==> config.mk <==
export PLATFORM = ihp-sg13g2
export DESIGN_NAME = serial_shift_out
export DESIGN_NICKNAME = d
export VERILOG_FILES = /design/src/rtl/serial_pkg.sv /design/src/rtl/serial_shift_out.sv
export SDC_FILE = /design/constraint.sdc
export NUM_CORES = 1
export LEC_CHECK = 0
export ABC_AREA = 1
export BUFFER_PORTS_ARGS = -buffer_cell sg13g2_buf_2
export CORE_MARGIN = 20
export CORE_UTILIZATION = 54
export DETAILED_ROUTE_END_ITERATION = 8
export PLACE_DENSITY = 0.8
export SLEW_MARGIN = 20
export SYNTH_ARGS = -nofsm -noshare
export SYNTH_HDL_FRONTEND = slang
export SYNTH_SLANG_ARGS = --single-unit
==> constraint.sdc <==
create_clock -name clk -period 1 [get_ports clk]
set_input_delay 0.25 -clock clk [delete_from_list [all_inputs] [get_ports clk]]
set_output_delay 0.25 -clock clk [all_outputs]
set_load 0.02 [all_outputs]
==> src/rtl/serial_pkg.sv <==
// Shared definitions for the serial shift blocks.
package serial_pkg;

    // Shifter state encoding, shared by the output and future input shifters.
    typedef enum logic {
        ST_IDLE  = 1'b0,
        ST_SHIFT = 1'b1
    } serial_state_e;

endpackage : serial_pkg

==> src/rtl/serial_shift_out.sv <==
// Parallel-to-serial shifter: one-shot or rotating frames, all outputs registered.
module serial_shift_out
    import serial_pkg::*;
#(
    parameter int unsigned WIDTH      = 16,
    parameter bit          MSB_FIRST  = 1'b1,
    parameter bit          ROTATE     = 1'b0,
    parameter bit          IDLE_LEVEL = 1'b1
) (
    input  logic             clk,
    input  logic             rst_n,
    input  logic [WIDTH-1:0] din,
    input  logic             load_valid,
    output logic             load_ready,
    input  logic             stop,
    output logic             dout,
    output logic             busy,
    output logic             frame_done
);

    localparam int unsigned   CW   = $clog2(WIDTH);
    localparam logic [CW-1:0] LAST = CW'(WIDTH - 1);

    serial_state_e    r_state;
    logic [WIDTH-1:0] r_buf;
    logic [CW-1:0]    r_cnt;
    logic             r_dout;
    logic             r_busy;
    logic             r_frame_done;
    logic             r_load_ready;

    serial_state_e    w_state_nxt;
    logic [WIDTH-1:0] w_buf_nxt;
    logic [CW-1:0]    w_cnt_nxt;
    logic [WIDTH-1:0] w_buf_rot;
    logic             w_accept;
    logic             w_dout_nxt;
    logic             w_busy_nxt;
    logic             w_frame_done_nxt;
    logic             w_load_ready_nxt;

    // Buffer rotated one place toward the output end.
    assign w_buf_rot = MSB_FIRST ? {r_buf[WIDTH-2:0], r_buf[WIDTH-1]}
                                 : {r_buf[0], r_buf[WIDTH-1:1]};

    // Registered ready already reflects state/counter, so use it to qualify loads.
    assign w_accept = load_valid & r_load_ready;

    // Next state, buffer and counter; frame boundary priority is load, rotate, idle.
    always_comb begin
        w_state_nxt = r_state;
        w_buf_nxt   = r_buf;
        w_cnt_nxt   = r_cnt;
        case (r_state)
            ST_IDLE: begin
                if (w_accept) begin
                    w_state_nxt = ST_SHIFT;
                    w_buf_nxt   = din;
                    w_cnt_nxt   = '0;
                end
            end
            ST_SHIFT: begin
                if (r_cnt != LAST) begin
                    w_buf_nxt = w_buf_rot;
                    w_cnt_nxt = r_cnt + CW'(1);
                end else if (w_accept) begin
                    w_buf_nxt = din;
                    w_cnt_nxt = '0;
                end else if (ROTATE && !stop) begin
                    w_buf_nxt = w_buf_rot;
                    w_cnt_nxt = '0;
                end else begin
                    w_state_nxt = ST_IDLE;
                    w_buf_nxt   = w_buf_rot;
                    w_cnt_nxt   = '0;
                end
            end
            default: begin
                w_state_nxt = ST_IDLE;
                w_cnt_nxt   = '0;
            end
        endcase
    end

    // Output decodes of the next state, so the registered outputs track the state exactly.
    always_comb begin
        w_dout_nxt       = IDLE_LEVEL;
        w_busy_nxt       = 1'b0;
        w_frame_done_nxt = 1'b0;
        w_load_ready_nxt = 1'b1;
        if (w_state_nxt == ST_SHIFT) begin
            w_dout_nxt       = MSB_FIRST ? w_buf_nxt[WIDTH-1] : w_buf_nxt[0];
            w_busy_nxt       = 1'b1;
            w_frame_done_nxt = (w_cnt_nxt == LAST);
            w_load_ready_nxt = (w_cnt_nxt == LAST);
        end
    end

    // State, datapath and output registers; reset abandons any frame in flight.
    always_ff @(posedge clk or negedge rst_n) begin
        if (!rst_n) begin
            r_state      <= ST_IDLE;
            r_buf        <= '0;
            r_cnt        <= '0;
            r_dout       <= IDLE_LEVEL;
            r_busy       <= 1'b0;
            r_frame_done <= 1'b0;
            r_load_ready <= 1'b1;
        end else begin
            r_state      <= w_state_nxt;
            r_buf        <= w_buf_nxt;
            r_cnt        <= w_cnt_nxt;
            r_dout       <= w_dout_nxt;
            r_busy       <= w_busy_nxt;
            r_frame_done <= w_frame_done_nxt;
            r_load_ready <= w_load_ready_nxt;
        end
    end

    assign dout       = r_dout;
    assign busy       = r_busy;
    assign frame_done = r_frame_done;
    assign load_ready = r_load_ready;

endmodule : serial_shift_out

==> impl_table.tex, run 1 <==
\begin{tabular}{lr}
\hline
Metric & Value \\
\hline
\multicolumn{2}{l}{\textbf{Critical path}} \\
\quad Reg-to-reg critical path endpoint & r\_buf[5] \\
\quad Worst-case reg-to-reg path depth & 6 \\
\quad Register-to-register setup slack & between 50 and 60 ps \\
\quad Critical path capture point & r\_buf[5] \\
\quad Type of origin of the critical path & flip-flop \\
\quad Data arrival at the endpoint of the critical path & 1030 ps \\
\quad Startpoint of the worst setup timing path & r\_cnt[1] \\
\quad Required time at the worst-slack endpoint & between 1000 and 1500 ps \\
\quad Setup crit end kind & flip-flop \\
\quad Maximum net fanout on the critical path & 8 \\
\quad Crit path kind & flip-flop to flip-flop \\
\quad RR Startpoint & r\_cnt[1] \\
\multicolumn{2}{l}{\textbf{Yosys}} \\
\quad Leading cell types by total area after synthesis & sg13g2\_dfrbpq\_1 55\%, sg13g2\_nand3\_1 15\%, sg13g2\_nand2\_1 13\% \\
\quad Syn\_area\_per\_cell & 15.9 µm² \\
\quad Synth warnings & 1 \\
\quad Synth Cell Area & about 0.0021 mm² \\
\quad Cell with the most instances after synthesis & sg13g2\_nand2\_1 \\
\quad Post-synthesis cell type with the largest combined area & sg13g2\_dfrbpq\_1 \\
\quad Portion of the post-synthesis area used by sequential elements & a little under three fifths \\
\quad FF+latch count, synth & 24 \\
\quad Dominant synthesized flop cell & sg13g2\_dfrbpq\_1 \\
\quad Ranking of synthesized cells by instance count & 39 x sg13g2\_nand2\_1, 36 x sg13g2\_nand3\_1, 24 x sg13g2\_dfrbpq\_1, 9 x sg13g2\_inv\_1 \\
\quad Number of different library cells in the post-synthesis netlist & 17 \\
\quad Top cell type's share of synthesized area & 55.2\% \\
\quad Net count of the mapped netlist & 154 \\
\quad Synth Instances & 134 \\
\multicolumn{2}{l}{\textbf{Timing}} \\
\quad Worst-Margin Slew & 193 ps \\
\quad Worst-case headroom to the max-slew limit & 92.3\% \\
\quad Share of the cycle needed by the critical path after routing & 94.9\% \\
\quad Post-Route Hold Slack & between 200 and 250 ps \\
\quad Top achievable clock speed & about 1.1 GHz \\
\quad Worst clock skew & between 7 and 8 ps \\
\quad Fin. Hold Viols & 0 \\
\quad Min Tclk post-route & 949 ps \\
\quad Fin. max-slew vios & 0 \\
\quad Number of max-fanout violations in the final report & 0 \\
\quad Count of endpoints failing setup in the final report & 0 \\
\quad Final TNS setup & 0 ps \\
\multicolumn{2}{l}{\textbf{Floorplanning}} \\
\quad Die X-Extent & $\sim$100 µm \\
\quad Initial core utilization & 60.2\% \\
\quad Vert. Die Dim & about 100 µm \\
\quad Placeable Area & 0.00354 mm² \\
\quad Number of placed I/O pins & 24 \\
\quad Full die area & between 0.01 and 0.015 mm² \\
\quad Well tap count & 0 \\
\quad Std cell rows & 15 \\
\multicolumn{2}{l}{\textbf{Place}} \\
\quad Count of buffers inserted at the top-level ports & 22 \\
\quad Placed wire-length estimate & 2940 µm \\
\quad Final estimated routing congestion in global placement & 0.490 \\
\multicolumn{2}{l}{\textbf{Detailed routing}} \\
\quad Drt initial violations & 100 \\
\quad Total wire length after detailed routing & 3870 µm \\
\quad Drt drc & 0 \\
\quad Pre-antenna DRT Iters & 5 \\
\quad Wirelength per Cell & between 20 and 25 µm \\
\quad Total via count after detailed routing & 1051 \\
\quad Via-per-instance ratio & 5.90 \\
\quad Number of antenna-violating nets in the routed design & 0 \\
\multicolumn{2}{l}{\textbf{Global routing}} \\
\quad Maximum number of pins on one net before global-route repair & 9 \\
\quad Number of antenna violations at the first check in global routing & 0 \\
\quad Overall track demand over capacity in global routing & between 5 and 6\% \\
\quad Vias in the first global route & around 1.0k \\
\quad First-pass GRT wire length & 6250 µm \\
\quad Overflow left after global routing & 0 \\
\multicolumn{2}{l}{\textbf{Hold path}} \\
\quad Class of the worst hold path & input port to flip-flop \\
\multicolumn{2}{l}{\textbf{Layout}} \\
\quad Layout area overhead & 16.0\% \\
\quad Fin util & 69.8\% \\
\quad Number of inserted diodes & 0 \\
\quad Layout filler cell count & 178 \\
\quad NumNets Final & 200 \\
\quad Total area of sequential cells & 0.00118 mm² \\
\quad Total area of multi-input combinational cells & 784 µm² \\
\quad Proportion of layout cells with a drive suffix above 1 & 25.8\% \\
\multicolumn{2}{l}{\textbf{Outcome}} \\
\quad Result of the run & completed \\
\multicolumn{2}{l}{\textbf{Pwr}} \\
\quad Gate power share & 26.8\% \\
\quad Power per standard cell area & approximately 1200 mW/mm² \\
\quad Net load switching power & 813 µW \\
\quad Internal Pwr Total & about 2.2 mW \\
\quad Static leakage & 78.7 nW \\
\quad Maximum resistive drop on vdd & around 11 mV \\
\quad Switching share of total power & 26.6\% \\
\quad Relative contribution of the clock network to total power & under 10\% \\
\quad Seq pwr share & 63.7\% \\
\multicolumn{2}{l}{\textbf{Run}} \\
\quad Max-capacitance violation count & 0 \\
\multicolumn{2}{l}{\textbf{Clock network}} \\
\quad Num Clock Sinks & 24 \\
\quad CTS tree & built \\
\quad Cts bufs inserted & 5 \\
\quad Clock network latency to the later pin of the worst-skew pair & 210 ps \\
\quad Maximum number of buffers from clock root to sink & 2 \\
\quad Number of H-tree levels & 2 \\
\quad Register clock-pin slew on the reported worst setup and hold paths & 70 ps \\
\quad Root buffer cell & sg13g2\_buf\_2 \\
\hline
\end{tabular}
## worst min path at each step
stage | from | endpoint | slack (ps) | cells past startpoint
after global routing | din[12] | r_buf[12] | 200 | 3
final | din[4] | r_buf[4] | 220 | 3
after detailed placement | r_cnt[2] | frame_done | 310 | 2
after global placement | r_buf[13] | r_buf[13] | 310 | 2
after floorplan | r_cnt[2] | frame_done | 290 | 2
after CTS | din[4] | r_buf[4] | 220 | 3
## through the flow
step	area [µm²]	power, mW	worst slack [ps]	cells
floorplan	2130	2.49	136	134
global placement	2370	2.68	1.82	168
detailed placement	2370	2.74	-24.1	168
CTS	2430	3.02	0.428	174
global route	2470	3.23	-10.1	178
finish	2470	3.06	50.9	178
## logic make-up after synthesis
family | count (synthesis) | share of synthesized area [%]
compound gates | 7 | 3.49
flops | 24 | 55.2
simple gates | 85 | 33.1
buf+inv | 18 | 8.18
## cell usage in the layout (no fill, tap or decap)
master           instances
sg13g2_nand2_1          39
sg13g2_nand3_1          36
sg13g2_buf_2            29
sg13g2_dfrbpq_1         21
sg13g2_buf_1            19
sg13g2_inv_1             8
sg13g2_nor2_2            4
sg13g2_inv_2             3
sg13g2_a21oi_1           3
sg13g2_dfrbpq_2          3
sg13g2_nand2_2           2
sg13g2_a21oi_2           2
sg13g2_nor2_1            2
sg13g2_o21ai_1           2
sg13g2_buf_4             2
sg13g2_inv_4             1
sg13g2_nand4_1           1
sg13g2_nor2b_1           1
## final cells by class
type	instances	share of cell area (%)
sequential	24	47.8
multi-input combinational	92	31.7
timing repair buffer	45	15.6
inverter	12	3.08
clock buffer	5	1.84
## flip-flops by register name (all words and copies together) (netlist names)
| signal | count |
|---|---|
| r_cnt | 4 |
| load_ready | 1 |
| dout | 1 |
| busy | 1 |
| r_buf | 16 |
| frame_done | 1 |
## worst max-delay path, cell delays in order (launching register included)
cell and delay, ps:
sg13g2_dfrbpq_2 210, sg13g2_nand2_2 70, sg13g2_nor2_2 100, sg13g2_nand3_1 160
sg13g2_buf_4 140, sg13g2_nand3_1 50, sg13g2_nand3_1 90
## power by group through the flow
stage                     clock, mW  combinational, mW  sequential (mW)
after CTS                     0.299              0.777             1.95
after floorplan                   0              0.542             1.94
after global routing          0.331              0.929             1.98
final                         0.293              0.819             1.95
after global placement            0              0.729             1.95
after detailed placement          0              0.769             1.97
## layer usage
metal   global-route usage, %  wire length, µm  vias to the layer above
Metal1                      -                -                      543
Metal3                   7.69             1510                       45
Metal4                      0              177                        0
Metal2                   15.2             2180                      463
Metal5                      0                0                        -
## repair_timing
item	4_1_cts	5_1_grt
hold buffers	0	0
pin swaps	1	4
gates resized for setup	1	5
setup buffers	1	4
endpoints found under the setup margin	4	16
Note: power is estimated with default switching activity, not from simulation.
==> run 2, diff against run 1 <==
Settings changed: CORE_UTILIZATION 54 to 55, CTS_BUF_LIST from default to sg13g2_buf_8, PLACE_DENSITY 0.8 to 0.81.
Clock period 1 ns to 1.16 ns, I/O delays scaled along.
==> run 2 against run 1 <==
Hold slack improved by 100 ps. Non-clock buffer count decreased by 9. Largest cell class unchanged. Combinational power decreased by 22%.
==> impl_table.tex, run 2 (same netlist as run 1, synthesis figures left out) <==
\begin{tabular}{lr}
\hline
Metric & Value \\
\hline
\multicolumn{2}{l}{\textbf{Outcome}} \\
\quad Result of the run & completed \\
\multicolumn{2}{l}{\textbf{Clock network}} \\
\quad Post-CTS setup buffer count & 0 \\
\quad Maximum number of buffers from clock root to sink & 2 \\
\quad Number of gates resized after CTS & 0 \\
\quad Register clock-pin slew on the reported worst setup and hold paths & 30 ps \\
\quad Num Clock Sinks & 24 \\
\quad Number of H-tree levels & 2 \\
\quad Root buffer cell & sg13g2\_buf\_8 \\
\quad Cts bufs inserted & 5 \\
\quad Clock network latency to the later pin of the worst-skew pair & 140 ps \\
\quad CTS tree & built \\
\quad Hold-fix buffers at CTS & 0 \\
\multicolumn{2}{l}{\textbf{Timing}} \\
\quad Worst-case headroom to the max-slew limit & roughly nine tenths \\
\quad Share of the cycle needed by the critical path after routing & about nine tenths \\
\quad Count of endpoints failing setup in the final report & 0 \\
\quad Unrepaired setup endpoints after global routing & no \\
\quad Post-Route Hold Slack & $\sim$320 ps \\
\quad Worst-Margin Slew & about 220 ps \\
\quad Worst clock skew & just over 1 ps \\
\quad Fin. max-slew vios & 0 \\
\quad Number of max-fanout violations in the final report & 0 \\
\quad Final TNS setup & 0 ps \\
\quad Top achievable clock speed & 0.970 GHz \\
\quad Worst Setup Slack, final & 129 ps \\
\quad Min Tclk post-route & 1030 ps \\
\quad Fin. Hold Viols & 0 \\
\multicolumn{2}{l}{\textbf{Layout}} \\
\quad Proportion of layout cells with a drive suffix above 1 & between 20\% and 30\% \\
\quad Flip-flop count of the largest register, all copies and words added & 16 \\
\quad Commonest non-fill, non-tap cell in the layout & sg13g2\_nand2\_1 \\
\quad Final Instance Area & 0.00247 mm² \\
\quad Number of inserted diodes & 0 \\
\quad Layout area overhead & 16.1\% \\
\quad Total area of multi-input combinational cells & 780 µm² \\
\quad Most frequent cells in the layout & 39 x sg13g2\_nand2\_1, 36 x sg13g2\_nand3\_1, 24 x sg13g2\_dfrbpq\_1, 22 x sg13g2\_buf\_2, 12 x sg13g2\_buf\_1 \\
\quad Leading registers by flop count & r\_buf (16), r\_cnt (4) \\
\quad Layout filler cell count & about 170 \\
\quad Top reg by flops & r\_buf \\
\quad Fin util & a little over two thirds \\
\quad NumNets Final & around 190 \\
\quad Total area of sequential cells & 0.00118 mm² \\
\multicolumn{2}{l}{\textbf{Detailed routing}} \\
\quad Amount of wire on Metal4 after detailed routing & 135 µm \\
\quad Detailed-routed wire length on Metal3 & 1510 µm \\
\quad Number of antenna-violating nets in the routed design & 0 \\
\quad Pre-antenna DRT Iters & 4 \\
\quad Via-per-instance ratio & roughly 5.8 \\
\quad Drt initial violations & 57 \\
\quad Wirelength per Cell & around 20 µm \\
\quad Total wire length after detailed routing & 3450 µm \\
\quad Total via count after detailed routing & 977 \\
\quad Metal2 routed wirelength after detailed routing & 1800 µm \\
\quad Drt drc & 0 \\
\multicolumn{2}{l}{\textbf{Place}} \\
\quad Final estimated routing congestion in global placement & 0.489 \\
\quad Placed wire-length estimate & roughly 2700 µm \\
\quad Total placed instance area & approximately 0.0024 mm² \\
\quad Count of buffers inserted at the top-level ports & 22 \\
\quad Placement Setup Slack & 64.8 ps \\
\multicolumn{2}{l}{\textbf{Global routing}} \\
\quad Vias in the first global route & $\sim$970 \\
\quad First-pass GRT wire length & 5660 µm \\
\quad Overflow left after global routing & 0 \\
\quad Maximum number of pins on one net before global-route repair & 9 \\
\quad Overall track demand over capacity in global routing & 4.96\% \\
\quad Number of antenna violations at the first check in global routing & 0 \\
\multicolumn{2}{l}{\textbf{Floorplanning}} \\
\quad Number of placed I/O pins & 24 \\
\quad Initial core utilization & 60.7\% \\
\quad Std cell rows & 15 \\
\quad Placeable Area & about 0.0035 mm² \\
\quad Full die area & 0.0105 mm² \\
\quad Well tap count & 0 \\
\quad Vert. Die Dim & a little over 100 µm \\
\quad Die X-Extent & 102 µm \\
\multicolumn{2}{l}{\textbf{Critical path}} \\
\quad Crit path kind & flip-flop to flip-flop \\
\quad Maximum net fanout on the critical path & 6 \\
\quad Required time at the worst-slack endpoint & 1170 ps \\
\quad Type of origin of the critical path & flip-flop \\
\quad Data arrival at the endpoint of the critical path & about 1100 ps \\
\quad Setup crit end kind & flip-flop \\
\multicolumn{2}{l}{\textbf{Run}} \\
\quad Max-capacitance violation count & 0 \\
\multicolumn{2}{l}{\textbf{Pwr}} \\
\quad Power per standard cell area & 1150 mW/mm² \\
\quad Maximum resistive drop on vdd & 5.98 mV \\
\quad Static leakage & 80.6 nW \\
\multicolumn{2}{l}{\textbf{Hold path}} \\
\quad Class of the worst hold path & flip-flop to flip-flop \\
\hline
\end{tabular}
-- run 2: cell types whose count changed in the layout (fill, tap and decap cells not counted) --
cell             change
sg13g2_buf_4         -1
sg13g2_dfrbpq_2      -3
sg13g2_nor2_1        +1
sg13g2_buf_8         +6
sg13g2_buf_2         -7
sg13g2_inv_1         +1
sg13g2_dfrbpq_1      +3
sg13g2_nor2_2        -1
sg13g2_inv_2         -1
sg13g2_buf_1         -7
-- run 2: layer usage --
layer / GRT usage, % / part of all wire (%)
Metal2: 12.5 / 52
Metal3: 7.73 / 44
Metal4: 0.276 / 3.9
Metal5: 0 / 0
-- run 2: cell type report --
cell class	instances	share of cell area, %
Inverter	12	3.01
Sequential cell	24	47.5
Timing Repair Buffer	36	13.1
Multi-Input combinational cell	92	31.5
Clock buffer	5	4.77
-- run 2: where the power goes --
| group | internal (mW) | switching [mW] | total, mW |
|---|---|---|---|
| clock | 0.317 | 0.189 | 0.506 |
| sequential | 1.56 | 0.127 | 1.69 |
| combinational | 0.266 | 0.375 | 0.641 |
| total | 2.14 | 0.691 | 2.83 |
-- run 2: through the flow --
step | power (mW) | cells
after floorplan | 2.14 | 134
after global placement | 2.30 | 164
after detailed placement | 2.34 | 164
after CTS | 2.85 | 169
after global routing | 2.99 | 169
final | 2.83 | 169
-- run 2: path summary, 6_finish.rpt --
check	from	endpoint	slack (ps)	depth (start not counted)
max	r_cnt[0]	r_buf[9]	130	6
min	r_buf[14]	r_buf[14]	320	2
max reg2reg	r_cnt[0]	r_buf[9]	130	6
min reg2reg	r_buf[14]	r_buf[14]	320	2
max in group asynchronous	rst_n	dout	500	2
min in group asynchronous	rst_n	r_buf[13]	370	1
-- run 2: worst max-delay path, cell delays in order, from the launching register on --
cell,delay (ps)
sg13g2_dfrbpq_1,230
sg13g2_nand2_2,90
sg13g2_nor2_2,90
sg13g2_nand3_1,200
sg13g2_buf_1,170
sg13g2_nand3_1,60
sg13g2_nand3_1,80
==> run 3, diff against run 2 <==
Settings changed: ABC_AREA 1 to default, CORE_ASPECT_RATIO from default to 0.9, PLACE_DENSITY 0.81 to 0.79.
==> run 3 against run 2 <==
Die area rose by 8.7%. Fmax decreased by 2.7%. Register-to-register slack lost 30 ps. Critical endpoint is now r_buf[2]. Largest power group unchanged.
==> impl_table.tex, run 3 <==
\begin{tabular}{lr}
\hline
Metric & Value \\
\hline
\multicolumn{2}{l}{\textbf{Layout}} \\
\quad Proportion of layout cells with a drive suffix above 1 & 18.0\% \\
\quad Count of non-filler cells in the finished layout & 178 \\
\quad Commonest non-fill, non-tap cell in the layout & sg13g2\_inv\_1 \\
\quad Layout area overhead & 13.8\% \\
\quad Total area of sequential cells & 0.00118 mm² \\
\quad Most frequent cells in the layout & 34 x sg13g2\_inv\_1, 24 x sg13g2\_dfrbpq\_1, 24 x sg13g2\_buf\_2, 17 x sg13g2\_mux2\_1, 16 x sg13g2\_nor3\_1 \\
\quad Flip-flop count of the largest register, all copies and words added & 16 \\
\quad Total area of multi-input combinational cells & 958 µm² \\
\quad Leading registers by flop count & r\_buf (16), r\_cnt (4) \\
\quad Top reg by flops & r\_buf \\
\quad Number of inserted diodes & 0 \\
\quad NumNets Final & 200 \\
\quad Layout filler cell count & 189 \\
\multicolumn{2}{l}{\textbf{Detailed routing}} \\
\quad Max layer used & Metal4 \\
\quad Via-per-instance ratio & 6.40 \\
\quad Number of antenna-violating nets in the routed design & 0 \\
\quad Metal2 routed wirelength after detailed routing & 2380 µm \\
\quad Amount of wire on Metal4 after detailed routing & 148 µm \\
\quad Total wire length after detailed routing & 4330 µm \\
\quad Total via count after detailed routing & around 1.1k \\
\quad Drt drc & 0 \\
\quad Pre-antenna DRT Iters & 4 \\
\quad Detailed-routed wire length on Metal3 & roughly 1800 µm \\
\quad Drt initial violations & 76 \\
\quad Wirelength per Cell & 24.3 µm \\
\multicolumn{2}{l}{\textbf{Timing}} \\
\quad Fin. max-slew vios & 0 \\
\quad Number of max-fanout violations in the final report & 0 \\
\quad Count of endpoints failing setup in the final report & 0 \\
\quad Min Tclk post-route & 1060 ps \\
\quad Share of the cycle needed by the critical path after routing & 91.3\% \\
\quad Worst clock skew & 2.25 ps \\
\quad Final TNS setup & 0 ps \\
\quad Worst-Margin Slew & approximately 250 ps \\
\quad Worst Setup Slack, final & 101 ps \\
\quad Worst-case headroom to the max-slew limit & approximately nine tenths \\
\quad Unrepaired setup endpoints after global routing & no \\
\quad Top achievable clock speed & approximately 0.94 GHz \\
\quad Post-Route Hold Slack & 305 ps \\
\quad Fin. Hold Viols & 0 \\
\multicolumn{2}{l}{\textbf{Critical path}} \\
\quad Reg-to-reg critical path endpoint & r\_buf[2] \\
\quad Register-to-register setup slack & approximately 100 ps \\
\quad Required time at the worst-slack endpoint & between 1000 and 1500 ps \\
\quad Delay contributed by the slowest stage of the critical path & 250 ps \\
\quad Cell-by-cell trace of the critical path & nand4\_1 > buf\_1 > nor3\_1 > a221oi\_1 \\
\quad Type of origin of the critical path & flip-flop \\
\quad Crit path kind & flip-flop to flip-flop \\
\quad Setup crit end kind & flip-flop \\
\quad Data arrival at the endpoint of the critical path & 1060 ps \\
\quad Worst-case reg-to-reg path depth & 4 \\
\quad Worst-path cell with the longest stage delay & sg13g2\_nand4\_1 \\
\quad Maximum net fanout on the critical path & 8 \\
\quad RR Startpoint & r\_cnt[0] \\
\multicolumn{2}{l}{\textbf{Floorplanning}} \\
\quad Number of placed I/O pins & 24 \\
\quad Full die area & between 0.01 and 0.015 mm² \\
\quad Well tap count & 0 \\
\quad Std cell rows & 15 \\
\quad Placeable Area & 0.00395 mm² \\
\quad Vert. Die Dim & between 100 and 150 µm \\
\quad Die X-Extent & 110 µm \\
\quad Initial core utilization & 61.7\% \\
\multicolumn{2}{l}{\textbf{Clock network}} \\
\quad Maximum number of buffers from clock root to sink & 2 \\
\quad Number of H-tree levels & 2 \\
\quad Num Clock Sinks & 24 \\
\quad CTS tree & built \\
\quad Post-CTS setup buffer count & 0 \\
\quad Number of gates resized after CTS & 0 \\
\quad Clock network latency to the later pin of the worst-skew pair & 140 ps \\
\quad Cts bufs inserted & 5 \\
\quad Register clock-pin slew on the reported worst setup and hold paths & 30 ps \\
\quad Root buffer cell & sg13g2\_buf\_8 \\
\quad Hold-fix buffers at CTS & 0 \\
\multicolumn{2}{l}{\textbf{Place}} \\
\quad Final estimated routing congestion in global placement & 0.483 \\
\quad Number of cells after detailed placement & 173 \\
\quad Placement Setup Slack & around 17 ps \\
\quad Placed wire-length estimate & about 3500 µm \\
\quad Count of buffers inserted at the top-level ports & 22 \\
\multicolumn{2}{l}{\textbf{Yosys}} \\
\quad Net count of the mapped netlist & 165 \\
\quad Cell with the most instances after synthesis & sg13g2\_inv\_1 \\
\quad Number of different library cells in the post-synthesis netlist & 23 \\
\quad Portion of the post-synthesis area used by sequential elements & 48.3\% \\
\quad Top cell type's share of synthesized area & 48.3\% \\
\quad Synth warnings & 1 \\
\quad Post-synthesis cell type with the largest combined area & sg13g2\_dfrbpq\_1 \\
\quad Syn\_area\_per\_cell & 16.8 µm² \\
\quad Synth Cell Area & between 0.002 and 0.0025 mm² \\
\quad Ranking of synthesized cells by instance count & 34 x sg13g2\_inv\_1, 24 x sg13g2\_dfrbpq\_1, 17 x sg13g2\_mux2\_1, 16 x sg13g2\_nor3\_1, 15 x sg13g2\_a221oi\_1 \\
\quad FF+latch count, synth & 24 \\
\quad Dominant synthesized flop cell & sg13g2\_dfrbpq\_1 \\
\quad Synth Instances & approximately 150 \\
\quad Leading cell types by total area after synthesis & sg13g2\_dfrbpq\_1 48\%, sg13g2\_mux2\_1 13\%, sg13g2\_a221oi\_1 8.9\% \\
\multicolumn{2}{l}{\textbf{Global routing}} \\
\quad Overflow left after global routing & 0 \\
\quad First-pass GRT wire length & 6920 µm \\
\quad Overall track demand over capacity in global routing & under 10\% \\
\quad Maximum number of pins on one net before global-route repair & 9 \\
\quad Number of antenna violations at the first check in global routing & 0 \\
\quad Vias in the first global route & approximately 1.1k \\
\multicolumn{2}{l}{\textbf{Hold path}} \\
\quad Class of the worst hold path & flip-flop to flip-flop \\
\quad Worst hold endpoint & r\_buf[4] \\
\quad Origin of the worst min-delay path & r\_buf[3] \\
\quad Min-Delay Path Depth & 2 \\
\multicolumn{2}{l}{\textbf{Pwr}} \\
\quad Power per standard cell area & 1150 mW/mm² \\
\quad Static leakage & 90.6 nW \\
\quad Maximum resistive drop on vdd & approximately 8.8 mV \\
\multicolumn{2}{l}{\textbf{Run}} \\
\quad Max-capacitance violation count & 0 \\
\multicolumn{2}{l}{\textbf{Outcome}} \\
\quad Result of the run & completed \\
\hline
\end{tabular}
[run 3: layout make-up]
| class | instances | area share [%] |
|---|---|---|
| sequential | 24 | 42.4 |
| multi-input combinational | 77 | 34.6 |
| timing repair buffer | 38 | 12.1 |
| inverter | 34 | 6.68 |
| clock buffer | 5 | 4.25 |
[run 3: worst max path at each step]
stage               startpoint       end  slack (ps)  depth (start not counted)
finish                r_cnt[0]  r_buf[2]         100                          4
floorplan           load_valid  r_buf[0]         160                          5
CTS                   r_cnt[0]  r_buf[2]         110                          4
detailed placement  load_valid  r_buf[2]          20                          5
global placement    load_valid  r_buf[9]          40                          5
global route          r_cnt[0]  r_buf[2]          40                          4
[run 3: metal layers]
layer | global-route usage (%) | vias up
Metal5 | 0 | -
Metal4 | 0 | 0
Metal3 | 8.14 | 39
Metal2 | 14.8 | 511
Metal1 | - | 590
[run 3: cell families (layout without fill, tap and decap cells)]
family / count (synthesis) / after routing / share of synthesized area [%]
buffers and inverters: 44 / 77 / 12.4
and+or+nand+nor: 37 / 37 / 14.1
DFF: 24 / 24 / 48.3
AOI/OAI and AO/OA: 22 / 22 / 11.9
muxes: 17 / 17 / 12.7
xor gates and xnor gates: 1 / 1 / 0.596
[run 3: critical path, delay by kind of cell, from the launching register on]
| family | cells | cell delay [ps] |
|---|---|---|
| AND/OR/NAND/NOR | 2 | 390 |
| flip-flops | 1 | 240 |
| buffers and inverters | 1 | 210 |
| AO/OA/AOI/OAI | 1 | 80 |
[run 3: per-stage QoR]
stage / total power [mW] / cell area [µm²] / utilization (%)
2_1_floorplan: 2.43 / 2440 / -
3_3_place_gp: 2.61 / 2650 / 67.3
3_5_place_dp: 2.68 / 2650 / 67.3
4_1_cts: 3.19 / 2770 / 70.3
5_1_grt: 3.34 / 2770 / 70.3
6_report: 3.18 / 2770 / 70.3
[run 3: report_power, final]
part | internal (mW) | total (mW) | switching [mW]
sequential | 1.58 | 1.71 | 0.128
clock | 0.317 | 0.508 | 0.190
combinational | 0.473 | 0.966 | 0.492
total | 2.37 | 3.18 | 0.810
